## src/rtl/char_pkg.sv

```systemverilog
// Shared character class codes and ASCII boundaries.
// Used by the FIFO and by the downstream char detector.
package char_pkg;

    typedef enum logic [1:0] {
        CLS_OTHER  = 2'b00,
        CLS_DIGIT  = 2'b01,
        CLS_LETTER = 2'b10,
        CLS_SPACE  = 2'b11
    } char_class_e;

    localparam logic [7:0] ASCII_0     = 8'h30;
    localparam logic [7:0] ASCII_9     = 8'h39;
    localparam logic [7:0] ASCII_UC_A  = 8'h41;
    localparam logic [7:0] ASCII_UC_Z  = 8'h5A;
    localparam logic [7:0] ASCII_LC_A  = 8'h61;
    localparam logic [7:0] ASCII_LC_Z  = 8'h7A;
    localparam logic [7:0] ASCII_SPACE = 8'h20;

    localparam int CHAR_W  = 8;
    localparam int CLASS_W = 2;
    localparam int ENTRY_W = CHAR_W + CLASS_W;

endpackage

```

## src/rtl/char_classify.sv

```systemverilog
// Combinational ASCII classifier: digit, letter, space or other.
// Shared with the char detector so both agree on class codes.
module char_classify
    import char_pkg::*;
(
    input  logic [7:0] ch,
    output logic [1:0] cls
);

    logic is_digit;
    logic is_upper;
    logic is_lower;
    logic is_space;

    assign is_digit = (ch >= ASCII_0) && (ch <= ASCII_9);
    assign is_upper = (ch >= ASCII_UC_A) && (ch <= ASCII_UC_Z);
    assign is_lower = (ch >= ASCII_LC_A) && (ch <= ASCII_LC_Z);
    assign is_space = (ch == ASCII_SPACE);

    always_comb begin
        cls = CLS_OTHER;
        unique case (1'b1)
            is_digit:            cls = CLS_DIGIT;
            is_upper, is_lower:  cls = CLS_LETTER;
            is_space:            cls = CLS_SPACE;
            default:             cls = CLS_OTHER;
        endcase
    end

endmodule

```

## src/rtl/char_class_fifo.sv

```systemverilog
// Show-ahead FIFO that tags each character with its class on write.
// Flush clears all entries synchronously and wins over push/pop.
module char_class_fifo
    import char_pkg::*;
#(
    parameter int DEPTH = 4
) (
    input  logic                       clk,
    input  logic                       reset,
    input  logic                       flush,
    input  logic                       in_valid,
    input  logic [7:0]                 in_char,
    output logic                       in_ready,
    output logic                       out_valid,
    output logic [7:0]                 out_char,
    output logic [1:0]                 out_class,
    input  logic                       out_ready,
    output logic [$clog2(DEPTH):0]     count
);

    localparam int AW = $clog2(DEPTH);
    localparam logic [AW:0] FULL_CNT = (AW + 1)'(DEPTH);

    logic [ENTRY_W-1:0] mem [DEPTH];
    logic [AW-1:0]      wr_ptr;
    logic [AW-1:0]      rd_ptr;
    logic [1:0]         in_class;
    logic               push;
    logic               pop;

    char_classify u_classify (
        .ch  (in_char),
        .cls (in_class)
    );

    // Ready depends only on occupancy, never on the pop side.
    assign in_ready  = (count != FULL_CNT);
    assign out_valid = (count != '0);
    assign push      = in_valid && in_ready;
    assign pop       = out_valid && out_ready;

    assign out_char  = mem[rd_ptr][CHAR_W-1:0];
    assign out_class = mem[rd_ptr][ENTRY_W-1:CHAR_W];

    always_ff @(posedge clk) begin
        if (push && !flush) begin
            mem[wr_ptr] <= {in_class, in_char};
        end
    end

    always_ff @(posedge clk or posedge reset) begin
        if (reset) begin
            wr_ptr <= '0;
            rd_ptr <= '0;
            count  <= '0;
        end else if (flush) begin
            wr_ptr <= '0;
            rd_ptr <= '0;
            count  <= '0;
        end else begin
            if (push) begin
                wr_ptr <= wr_ptr + 1'b1;
            end
            if (pop) begin
                rd_ptr <= rd_ptr + 1'b1;
            end
            if (push && !pop) begin
                count <= count + 1'b1;
            end else if (pop && !push) begin
                count <= count - 1'b1;
            end
        end
    end

endmodule

```

## config.mk

```make
export PLATFORM = ihp-sg13g2
export DESIGN_NAME = char_class_fifo
export DESIGN_NICKNAME = d
export VERILOG_FILES = /design/src/rtl/char_pkg.sv /design/src/rtl/char_classify.sv /design/src/rtl/char_class_fifo.sv
export SDC_FILE = /design/constraint.sdc
export NUM_CORES = 1
export LEC_CHECK = 0
export BUFFER_PORTS_ARGS = -buffer_cell sg13g2_buf_1
export CORE_MARGIN = 20
export CORE_UTILIZATION = 55
export DETAILED_ROUTE_END_ITERATION = 10
export PLACE_DENSITY = 0.84
export SYNTH_ARGS = -nofsm -noshare
export SYNTH_HDL_FRONTEND = slang
export SYNTH_SLANG_ARGS = --single-unit
export TNS_END_PERCENT = 5
```

## constraint.sdc

```tcl
create_clock -name clk -period 1.1 [get_ports clk]
set_input_delay 0.055 -clock clk [delete_from_list [all_inputs] [get_ports clk]]
set_output_delay 0.055 -clock clk [all_outputs]
set_load 0.005 [all_outputs]
```

== Word-level counts from Yosys, hierarchy flattened ==
Memories as Yosys holds them, arrays and structs flattened.
Cells that the tools add are included.

* Flip-flop bits (word level): 7
* Memory bits (writable): 40
* Bits of input ports: 13
* Output and inout bits: 15
* Word-level logic and storage cells: 42
* Memories kept: 1

{| class="wikitable"
|+ Memory list
! name !! depth !! width !! rd ports !! clocked after Yosys merged registers in !! write ports !! RTL line !! source
|-
| mem || 4 || 10 || 1 || 0 || 1 || char_class_fifo.sv:24 || <nowiki>logic [ENTRY_W-1:0] mem [DEPTH];</nowiki>
|}

* $add $sub $neg: 4
* $lt $le $gt $ge: 6
* Equal/unequal tests: 2
* Muxes and demuxes: 10
* Reductions and logical operators: 16

{| class="wikitable"
|+ Operators with widths
! operator !! count
|-
| 8-bit by 7-bit greater-or-equal comparator with 1-bit output (second input constant) || 2
|-
| 8-bit by 7-bit <= comparator with 1-bit output (second input constant) || 2
|-
| 3-bit 2-to-1 mux || 3
|-
| 8-bit by 6-bit equality test with 1-bit output (second input constant) || 1
|-
| 8-bit by 6-bit greater-or-equal comparator with 1-bit output (second input constant) || 1
|-
| 8-bit by 6-bit <= comparator with 1-bit output (second input constant) || 1
|-
| 1-bit logical AND || 8
|-
| 2-bit 2-to-1 mux || 4
|-
| 2-bit case mux with 3 select lines || 1
|-
| 3-bit nonzero test || 2
|-
| 2-bit by 1-bit adder with 2-bit output (second input constant) || 2
|-
| 2-bit nonzero test || 2
|-
| 3-bit by 1-bit adder with 3-bit output (second input constant) || 1
|-
| 1-bit zero test || 3
|-
| 3-bit inequality test (second input constant) || 1
|-
| 3-bit by 1-bit subtractor with 3-bit output (second input constant) || 1
|-
| 1-bit 2-to-1 mux || 2
|-
| 2-bit OR reduction || 1
|}

== Depth between registers and ports, before layout ==
Gate-level depths: netlist of run 1.

* Depth after elaboration: 7
* Mapped depth: 5
* Gate-level depth less buffers: 4

== Cells and area by module ==
A second synthesis of run 1 with hierarchy kept.

* Cell total of the unflattened synthesis: 165
* Area total of the unflattened synthesis: 4118.7 sq um

{| class="wikitable"
|+ Modules (own cells, without submodules)
! module !! times used !! cells each !! area an instance (sq um) !! sequential area each (sq um)
|-
| char_class_fifo || 1 || 151 || 3975.4 || 2302.5
|-
| char_classify || 1 || 14 || 143.3 || 0.0
|}

== Worst setup path before layout of run 1 ==
Ideal clock, no wire load.

* Path kind: reg-to-reg
* Start: register count[1]
* End: memory mem[2][8] in the netlist's numbering
* Arrival time: 0.865 ns
* Setup slack: 0.112 ns
* Stages on the path, launching flop included: 6
* Buffers on the path: 1
* Clock period less this slack: 0.988 ns
* Path through: dfrbpq_1 nor2_2 a21o_1 nor4_2 buf_8 mux2_1

* Longest elaborated chain between the ends: 5

{| class="wikitable"
|+ RTL lines
! element !! RTL line !! source
|-
| start, declared || char_class_fifo.sv:18 || <nowiki>output logic [$clog2(DEPTH):0] count</nowiki>
|-
| start signal, assigned || char_class_fifo.sv:68 || <nowiki>count <= count + 1'b1;</nowiki>
|-
| start signal, assigned || char_class_fifo.sv:70 || <nowiki>count <= count - 1'b1;</nowiki>
|-
| 3-bit inequality test || char_class_fifo.sv:37 || <nowiki>assign in_ready = (count != FULL_CNT);</nowiki>
|-
| 1-bit logical AND || char_class_fifo.sv:39 || <nowiki>assign push = in_valid && in_ready;</nowiki>
|-
| 1-bit logical AND || char_class_fifo.sv:46 || <nowiki>if (push && !flush) begin</nowiki>
|-
| 1-bit 2-to-1 mux || char_class_fifo.sv:46 ||
|-
| 1-bit 2-to-1 mux (implied by the code) || char_class_fifo.sv:47 || <nowiki>mem[wr_ptr] <= {in_class, in_char};</nowiki>
|-
| end, declared || char_class_fifo.sv:24 ||
|}

Every way passes these cells.

== Worst setup path in the final report of run 1 ==
* Start: register count[1]
* End: memory mem[2][5] in the netlist's numbering

Same word-level chain as after synthesis.

==> results of run 1 <==
## cell type report
class | count | area [sq um] | share of cell area [%]
Timing Repair Buffer | 43 | 330 | 6.90
Clock buffer | 9 | 131 | 2.73
Multi-Input combinational cell | 103 | 1690 | 35.2
Inverter | 7 | 38.1 | 0.797
Tie cell | 40 | 290 | 6.07
Sequential cell | 47 | 2300 | 48.1
Clock inverter | 1 | 5.44 | 0.114
## report_power, final
group	total (mW)	internal (mW)	switching (mW)
clock network	0.652	0.303	0.349
logic	0.530	0.338	0.191
registers	2.93	2.79	0.132
## state kept, by name, summed over array words and instances, names as in the netlist
signal,cells
count,3
mem,40
rd_ptr,2
wr_ptr,2
## cell usage in the layout (no fill, tap or decap), drive strengths merged, types with 3 or more instances in the layout
cell type,synthesis,final
nand4,4,4
tiehi,1,40
mux4,10,10
nand2b,3,3
nand2,3,3
nor4,3,3
or3,3,3
nor2,8,8
o21ai,4,4
mux2,42,42
buf,8,52
a21oi,6,6
inv,7,8
nand3,3,3
dfrbpq,47,47
nor2b,4,4
## worst min-delay path by stage
stage	startpoint	end	cells after the start
5_1_grt	flush	wr_ptr[1]	2
2_1_floorplan	in_char[0]	mem[2][0]	1
3_3_place_gp	flush	wr_ptr[1]	2
6_report	flush	wr_ptr[1]	2
4_1_cts	flush	wr_ptr[1]	2
3_5_place_dp	flush	wr_ptr[1]	2
## cells by family (layout without fill, tap and decap cells)
kind of cell	count (synthesis)	count (layout)	share of synthesized area, %
AOI/OAI and AO/OA	14	14	3.63
xor gates and xnor gates	3	3	1.05
buffers and inverters	15	60	3.72
DFF	47	47	55.5
muxes	52	52	27.5
other	1	40	0.175
and+or+nand+nor	34	34	8.40
## per-layer routing
layer	wire [microns]	share of wire (%)	vias to the layer above
Metal1	-	-	781
Metal2	3540	56	628
Metal3	2680	43	10
Metal4	55	0.88	0
Metal5	0	0	-
## critical path, stage by stage, from the launching register on
cell and delay, ps:
dfrbpq_1 200, nor2_2 60, a21o_1 160, nor4_2 120, buf_1 190, mux2_1 190
## metrics by stage
step                      hold slack, ps  cells  total power [mW]  worst slack (ps)  utilization (%)
after floorplan                      184    205              3.30               112                -
after global placement               281    240              3.46              91.8             64.6
after detailed placement             289    240              3.49              74.1             64.6
after CTS                           44.9    250              4.14              48.1             66.5
after global routing                57.7    250              4.26              2.07             66.6
final                               51.9    250              4.11              69.9             66.6
==> impl_results.md, run 1 <==
* Initial Util at between 50% and 60%
* Clock Root Buffer: buf_4
* CTS Buffer Depth at 2
* CTS tree: built
* Post-route cell area at 4780 sq um
* Dpl hpwl at about 5 mm
* Gp weighted congestion at between 0.4 and 0.5
* Synth Cell Area at 4150 sq um
* # diodes at 0
* Initial antenna violation count at 0
* Setup violations, final at 0
* Largest cells by area after synthesis: dfrbpq_1 55%, mux2_1 18%, mux4_1 9.2%, nor4_2 1.6%, nor2_1 1.2%
* Total Routing Usage GR at 5.81%
* Critical path launch point type: flip-flop
* Fin. max-slew vios at 0
* Slew headroom at approximately 90%
* Crit path to: mem[2][5]
* Setup TNS at 0 ps
* Period utilization at 93.6%
* Metal3 Usage GRT at 8.84%
* Global Route Metal2 Usage at 15.2%
* Crit-path max FO at 5
* Worst Skew at 5.41 ps
* First-pass iteration count of the detailed router at 4
* Worst-Skew Late Latency at 230 ps
* Setup CP Type: flip-flop to flip-flop
* Reg-to-reg slack, setup at 70 ps
* Total clock sinks at 47
* Routed Wire Length at around 6.3 mm
* Top-count cell post-synth: dfrbpq_1
* CTS Hold Bufs at 0
* Via count at 1419
* LEAKAGE at 175 nW
* Nets at about 260
* Core area at between 7000 and 8000 sq um
* Hold crit path type: input port to flip-flop
* Share of cells above drive strength 1 at 8.40%
* Most Used Layer, Global Route: Metal2
* Boundary pin count at 28
* Yosys cell types at 27
* Largest net degree at the start of global routing at 9
* Initial drt markers at 57
* Yosys top cell by area: dfrbpq_1
* Placed Area at roughly 4600 sq um
* Die width at approximately 130 microns
* # fillers at 335
* RSZ-0062 raised after global routing: no
* Power Density at 859 nW/um^2
* Status: finished, final reports clean
* Rows at 22
* Final hold vios at 0
* CP required at 1220 ps
* Worst setup path startpoint: count[1]
* Via density per instance at 5.68
* Syn-to-layout area delta at 15.3%
* Global-route wire length before repair at 10.1 mm
* Top-area cell type share of the netlist area at around 55%
* Synth Flop Type: dfrbpq_1
* Port Buffers at 27
* Maximum clock frequency at 971 MHz
* Worst flop-to-flop path endpoint: mem[2][5]
* Wirelength per Cell at 25.1 microns
* Max Cap Viol at 0
* Total gr overflow at 0
* Syn_area_per_cell at 25.0 sq um
* Metal4 Resource Use GR at 0%
* Register area share after synthesis at around 55%
* Worst-path clk slew at ~50 ps
* Worst R2R Start: count[1]
* Vias in the first global route at 1598
* TritonCTS Buffers at 9
* Synth Instances at 166
* Arr. time, crit path at between 1000 and 1500 ps
* CTS resizes at 0
* YS warnings at 1
* Post-synthesis register bit count at 47
* R2R cell count at 5
* Max H-tree Level at 3
* Post-route minimum period at 1030 ps
* Die Ht at around 130 microns
* Commonest cells in the synthesized netlist: 47 x dfrbpq_1, 42 x mux2_1, 10 x mux4_1
* Pins over their fanout limit at 0
* TAP cells at 0
* Die area at 16100 sq um
* CP endpoint kind: flip-flop
* Remaining DRCs at 0
* Peak VDD IR at 7.97 mV
* # Post-CTS Setup Buffers at 0
* Worst slew pin tran at around 200 ps
* Antenna viol nets, final at 0
No activity file was read; power rests on OpenSTA's default activity.
==> inputs of run 2 (changes only) <==
--- a/config.mk
+++ b/config.mk
@@ -5,8 +5,8 @@
 export SDC_FILE = /design/constraint.sdc
 export NUM_CORES = 1
 export LEC_CHECK = 0
+export ABC_AREA = 1
 export BUFFER_PORTS_ARGS = -buffer_cell sg13g2_buf_1
-export CORE_MARGIN = 20
 export CORE_UTILIZATION = 55
 export DETAILED_ROUTE_END_ITERATION = 10
 export PLACE_DENSITY = 0.84
==> impl_results.md, run 2 <==
* Boundary pin count at 28 (unchanged)
* Syn-to-layout area delta at 21.0% (was 15.3%)
* Critical path launch point type: flip-flop (unchanged)
* Syn_area_per_cell at 15.7 sq um (was 25.0 sq um)
* Most Used Layer, Global Route: Metal2 (unchanged)
* Metal4 Resource Use GR at 0% (unchanged)
* Pre-CTS setup slack at 7.81 ps (was 74.1 ps)
* Worst Skew at 2.99 ps (was 5.41 ps)
* Synth Instances at 262 (was 166)
* CTS tree: built (unchanged)
* Top Registers: mem: 40 flops, count: 3 flops (unchanged)
* Yosys cell types at 24 (was 27)
* Max H-tree Level at 3 (unchanged)
* LEAKAGE at 156 nW (was 175 nW)
* Worst R2R Start: count[1] (unchanged)
* Via density per instance at 5.58 (was 5.68)
* YS warnings at 1 (unchanged)
* Cell mode on critical path: buf_1
* Die Ht at 122 microns (was 127 microns)
* Pins over their fanout limit at 0 (unchanged)
* Clock Root Buffer: buf_4 (unchanged)
* Crit-path max FO at 6 (was 5)
* Antenna viol nets, final at 0 (unchanged)
* Global Route Metal2 Usage at 18.6% (was 15.2%)
* CP endpoint kind: flip-flop (unchanged)
* Largest cells by area after synthesis: dfrbpq_1 56%, nand2_1 9.3%, a21oi_1 9.2%, o21ai_1 5.1%, nor2_1 4.0% (was dfrbpq_1 55%, mux2_1 18%, mux4_1 9.2%, nor4_2 1.6%, nor2_1 1.2%)
* Power Density at 1080 nW/um^2 (was 859 nW/um^2)
* Die area at 14800 sq um (was 16100 sq um)
* Worst-Skew Late Latency at 220 ps (was 230 ps)
* Worst-path clk slew at 50 ps (about the same)
* Top-count cell post-synth: nand2_1 (was dfrbpq_1)
* Share of cells above drive strength 1 at 13.2% (was 8.40%)
* Routed Wire Length at 7.51 mm (was 6.27 mm)
* Total Routing Usage GR at 7.11% (was 5.81%)
* Post-route minimum period at 1110 ps (was 1030 ps)
* Nets at 370 (was 264)
* Hold Startpoint: out_ready (was flush)
* Setup CP Type: flip-flop to flip-flop (unchanged)
* CP required at 1210 ps (was 1220 ps)
* Top-area cell type share of the netlist area at 55.8% (was 55.5%)
* Port Buffers at 27 (unchanged)
* Via count at 1986 (was 1419)
* Number of buffers and inverters on the critical path at 4 (was 1)
* Rows at 22 (unchanged)
* Metal3 Usage GRT at 10.8% (was 8.84%)
* Synth Flop Type: dfrbpq_1 (unchanged)
* Worst setup path startpoint: count[1] (unchanged)
* Wirelength per Cell at 21.1 microns (was 25.1 microns)
* Yosys top cell by area: dfrbpq_1 (unchanged)
* Initial antenna violation count at 0 (unchanged)
* Fin. max-slew vios at 0 (unchanged)
* Hold crit path type: input port to flip-flop (unchanged)
* Register area share after synthesis at 55.8% (was 55.5%)
* Largest reg by FF count: mem (unchanged)
* Status: finished with violations (was finished, final reports clean)
* Max Cap Viol at 0 (unchanged)
* CP delay by family, top: buffers and inverters (was flip-flops)
* First-pass iteration count of the detailed router at 4 (unchanged)
* Worst slew pin tran at 227 ps (was 198 ps)
* Total clock sinks at 47 (unchanged)
* Dpl hpwl at 5.72 mm (was 4.97 mm)
* Highest cell delay on the worst timing path at 200 ps (about the same)
* Die width at 122 microns (was 127 microns)
* Vias in the first global route at 1951 (was 1598)
* Slowest-stage cell, CP: dfrbpq_2 (was dfrbpq_1)
* Initial Util at 57.7% (was 57.8%)
* Setup TNS at -9.24 ps (was 0 ps)
* Post-synthesis register bit count at 47 (unchanged)
* Most frequent cells in the layout: 49 x nand2_1, 45 x dfrbpq_1, 40 x tiehi, 39 x a21oi_1, 39 x buf_1 (was 47 x dfrbpq_1, 42 x mux2_1, 40 x tiehi, 36 x buf_1)
* Final Power at 5.37 mW (was 4.11 mW)
* Initial drt markers at 142 (was 57)
* Total gr overflow at 0 (unchanged)
* TritonCTS Buffers at 9 (unchanged)
* Crit path cell chain: nor2_2 > nand2_2 > nand3_1 > buf_4 > buf_1 > nor3_2 > buf_8 > buf_1 > mux2_2 (was nor2_2 > a21o_1 > nor4_2 > buf_1 > mux2_1)
* Gp weighted congestion at 0.492 (was 0.480)
* # diodes at 0 (unchanged)
* Failing checks: negative setup slack
* Slew headroom at 91.0% (was 92.1%)
* Largest net degree at the start of global routing at 9 (unchanged)
* Core area at 7150 sq um (was 7190 sq um)
* Remaining DRCs at 0 (unchanged)
* Period utilization at 101% (was 93.6%)
* Number of flip-flops in the largest register at 40 (unchanged)
* Global-route wire length before repair at 11.7 mm (was 10.1 mm)
* Peak VDD IR at 6.08 mV (was 7.97 mV)
* TAP cells at 0 (unchanged)
* Setup violations, final at 1 (was 0)
* Synth Cell Area at 4120 sq um (was 4150 sq um)
* CTS Buffer Depth at 2 (unchanged)
* Commonest cells in the synthesized netlist: 53 x nand2_1, 47 x dfrbpq_1, 42 x a21oi_1 (was 47 x dfrbpq_1, 42 x mux2_1, 10 x mux4_1)
* Final hold vios at 0 (unchanged)
* Most common cell after layout, fill and taps aside: nand2_1 (was dfrbpq_1)
* Arr. time, crit path at 1220 ps (was 1150 ps)
* Maximum clock frequency at 902 MHz (was 971 MHz)
* Worst setup margin at -9.24 ps (was 69.9 ps)
==> run 2: metrics by stage <==
step	hold slack, ps	area (sq um)	util [%]	cells
floorplan	114	4410	-	301
global placement	271	4720	66.0	342
detailed placement	275	4720	66.0	342
CTS	34.9	4860	68.1	352
global route	66.9	4990	69.8	356
finish	55.5	4990	69.8	356
==> run 2: path summary, 6_finish.rpt <==
check / endpoint / slack [ps] / cells past startpoint
max reg2reg: mem[3][8] / -9 / 9
min reg2reg: mem[0][3] / 290 / 2
min: rd_ptr[0] / 60 / 3
max: mem[3][8] / -9 / 9
max in group asynchronous: wr_ptr[1] / 890 / 2
min in group asynchronous: count[1] / 180 / 2
==> run 2: area by class of cell <==
type	count	area, sq um
clock buffer	9	131
clock inverter	1	5.44
fill	366	2160
inverter	26	158
multi-input combinational	177	1590
sequential	47	2310
tie	40	290
timing repair buffer	56	510
==> run 2: cells by family after synthesis <==
| logic type | count (synthesis) | synth area share (%) |
|---|---|---|
| simple gates | 97 | 18.4 |
| compound gates | 75 | 16.9 |
| flops | 47 | 55.8 |
| buf+inv | 37 | 6.47 |
| mux | 4 | 1.80 |
| xor+xnor | 1 | 0.352 |
| other cells | 1 | 0.176 |
==> run 2: worst reg2reg max path, stage delays in order, from the launching register on <==
cell and delay, ps:
dfrbpq_2 200, nor2_2 40, nand2_2 40, nand3_1 90, buf_4 110, buf_1 70, nor3_2 90, buf_8 110
buf_1 80, mux2_2 170
==> run 2: power by group <==
group,internal (mW),switching (mW)
Clock,0.304,0.356
Sequential,3.19,0.228
Combinational,0.555,0.735
==> run 2: routing by layer <==
metal | up-vias | wire, microns
Metal1 | 1057 | -
Metal2 | 856 | 4000
Metal3 | 73 | 3120
Metal4 | 0 | 391
Metal5 | - | 0
==> run 2: repair_timing <==
| action | CTS | global route |
|---|---|---|
| pin swaps | 0 | 0 |
| gates resized for setup | 5 | 19 |
| hold buffers | 0 | 0 |
| hold endpoints to repair | 0 | 0 |
| endpoints found under the setup margin | 9 | 40 |
| setup buffers | 0 | 4 |
==> inputs of run 3 (changes only) <==
--- a/config.mk
+++ b/config.mk
@@ -7,6 +7,7 @@
 export LEC_CHECK = 0
 export ABC_AREA = 1
 export BUFFER_PORTS_ARGS = -buffer_cell sg13g2_buf_1
+export CORE_MARGIN = 30
 export CORE_UTILIZATION = 55
 export DETAILED_ROUTE_END_ITERATION = 10
 export PLACE_DENSITY = 0.84
==> impl_results.md, run 3 (same netlist as run 2, synthesis figures left out) <==
* Peak VDD IR at 10.5 mV (was 6.08 mV)
* Boundary pin count at 28 (unchanged)
* Global-route wire length before repair at 11.9 mm (was 11.7 mm)
* Post-route minimum period at 1080 ps (was 1110 ps)
* Placed Area at 4720 sq um (about the same)
* CTS tree: built (unchanged)
* Highest cell delay on the worst timing path at 200 ps (about the same)
* Number of flip-flops in the largest register at 40 (unchanged)
* Worst-Skew Late Latency at 230 ps (was 220 ps)
* Initial antenna violation count at 0 (unchanged)
* TritonCTS Buffers at 9 (unchanged)
* Total clock sinks at 47 (unchanged)
* Fin. max-slew vios at 0 (unchanged)
* # fillers at 353 (was 366)
* Dpl hpwl at 5.94 mm (was 5.72 mm)
* Hold crit path type: input port to flip-flop (unchanged)
* RSZ-0062 raised after global routing: yes
* Crit path cell chain: nor2_2 > nand2_2 > nand3_1 > buf_2 > nor3_2 > buf_8 > buf_1 > nor2_1 > a21oi_1 (was nor2_2 > nand2_2 > nand3_1 > buf_4 > buf_1 > nor3_2 > buf_8 > buf_1 > mux2_2)
* LEAKAGE at 159 nW (was 156 nW)
* TAP cells at 0 (unchanged)
* Slew headroom at 91.3% (was 91.0%)
* CP delay by family, top: simple AND/OR/NAND/NOR gates (was buffers and inverters)
* Setup violations, final at 0 (was 1)
* Via count at 1964 (was 1986)
* Period utilization at 97.9% (was 101%)
* Rows at 22 (unchanged)
* Post-route cell area at 4990 sq um (unchanged)
* Arr. time, crit path at 1180 ps (was 1220 ps)
* Wirelength per Cell at 21.4 microns (was 21.1 microns)
* Max H-tree Level at 3 (unchanged)
* Gp weighted congestion at 0.512 (was 0.492)
* Nets at 372 (was 370)
* Setup CP Type: flip-flop to flip-flop (unchanged)
* Vias in the first global route at 1927 (was 1951)
* Maximum clock frequency at 928 MHz (was 902 MHz)
* # diodes at 0 (unchanged)
* Initial drt markers at 109 (was 142)
* Port Buffers at 27 (unchanged)
* CP required at 1200 ps (was 1210 ps)
* Initial Util at 57.7% (unchanged)
* CTS Buffer Depth at 2 (unchanged)
* Total Routing Usage GR at 4.86% (was 7.11%)
* Worst-path clk slew at 40 ps (was 50 ps)
* Largest reg by FF count: mem (unchanged)
* Clock Root Buffer: buf_4 (unchanged)
* CP endpoint kind: flip-flop (unchanged)
* Routed Wire Length at 7.64 mm (was 7.51 mm)
* Final hold vios at 0 (unchanged)
* First-pass iteration count of the detailed router at 4 (unchanged)
* Crit-path max FO at 7 (was 6)
* Most common cell after layout, fill and taps aside: nand2_1 (unchanged)
* Die Ht at 147 microns (was 122 microns)
* Antenna viol nets, final at 0 (unchanged)
* Core area at 7150 sq um (unchanged)
* Worst setup path startpoint: count[1] (unchanged)
* Hold Startpoint: out_ready (unchanged)
* Die area at 21500 sq um (was 14800 sq um)
* Total gr overflow at 0 (unchanged)
* Worst R2R Start: count[1] (unchanged)
* Status: finished, final reports clean (was finished with violations)
* Worst Skew at 1.86 ps (was 2.99 ps)
* Share of cells above drive strength 1 at 12.6% (was 13.2%)
* Power Density at 1070 nW/um^2 (was 1080 nW/um^2)
* Slowest-stage cell, CP: dfrbpq_1 (was dfrbpq_2)
* CTS Hold Bufs at 0 (unchanged)
* Largest net degree at the start of global routing at 9 (unchanged)
* Most frequent cells in the layout: 49 x nand2_1, 46 x dfrbpq_1, 42 x a21oi_1, 40 x tiehi, 38 x buf_1 (was 49 x nand2_1, 45 x dfrbpq_1, 40 x tiehi, 39 x a21oi_1, 39 x buf_1)
* Max Cap Viol at 0 (unchanged)
* Top Registers: mem: 40 flops, count: 3 flops (unchanged)
* Critical path launch point type: flip-flop (unchanged)
* Syn-to-layout area delta at 21.0% (unchanged)
* Worst slew pin tran at 219 ps (was 227 ps)
* Setup TNS at 0 ps (was -9.24 ps)
* Via density per instance at 5.49 (was 5.58)
* Number of buffers and inverters on the critical path at 3 (was 4)
* Pins over their fanout limit at 0 (unchanged)
* Die width at 147 microns (was 122 microns)
* Remaining DRCs at 0 (unchanged)
==> run 3: cell count changes in the layout (fill, tap and decap cells not counted), sizes merged <==
cell / change
buf: +2
==> run 3: power by group <==
group	internal [mW]	switching, mW
clock network	0.303	0.348
registers	3.19	0.232
logic	0.563	0.721
==> run 3: through the flow <==
step / hold WS [ps] / setup slack (ps) / instances / util (%) / power, mW
after detailed placement: 274 / -13.5 / 344 / 66.1 / 4.67
after global placement: 271 / 41.9 / 344 / 66.1 / 4.62
after global routing: 40.5 / -34.6 / 358 / 69.8 / 5.68
after CTS: 27.7 / -7.54 / 354 / 68.1 / 5.34
after floorplan: 114 / 48.5 / 301 / - / 4.17
final: 56.7 / 22.9 / 358 / 69.8 / 5.36
==> run 3: cell type report <==
type	instances	area, sq um	share of cell area (%)
inverter	26	158	3.16
multi-input combinational	177	1570	31.4
clock inverter	1	5.44	0.109
timing repair buffer	58	535	10.7
sequential	47	2300	46.2
tie	40	290	5.82
clock buffer	9	131	2.62
==> run 3: worst min-delay path, cell delays in order <==
cell     delay (ps)
buf_1            70
a21oi_1          90
nor3_1           40
==> run 3: final timing paths <==
check | end | slack, ps | cells after the start
worst max-delay path | mem[3][2] | 20 | 9
worst min-delay path | rd_ptr[0] | 60 | 3
worst max register to register | mem[3][2] | 20 | 9
worst min register to register | mem[2][3] | 290 | 2
max in group asynchronous | rd_ptr[1] | 880 | 2
min in group asynchronous | count[0] | 200 | 2
==> run 3: repair_timing <==
item / CTS / global route
endpoints found under the setup margin: 11 / 48
resized for setup: 3 / 20
setup buffers: 0 / 4
cloned: 0 / 0
pin swaps: 0 / 1
==> run 3: layer usage <==
metal	global-route usage, %	routed length [microns]	vias up
Metal5	0	0	-
Metal4	0.0418	367	0
Metal3	7.42	3250	62
Metal2	12.6	4030	847
Metal1	-	-	1055
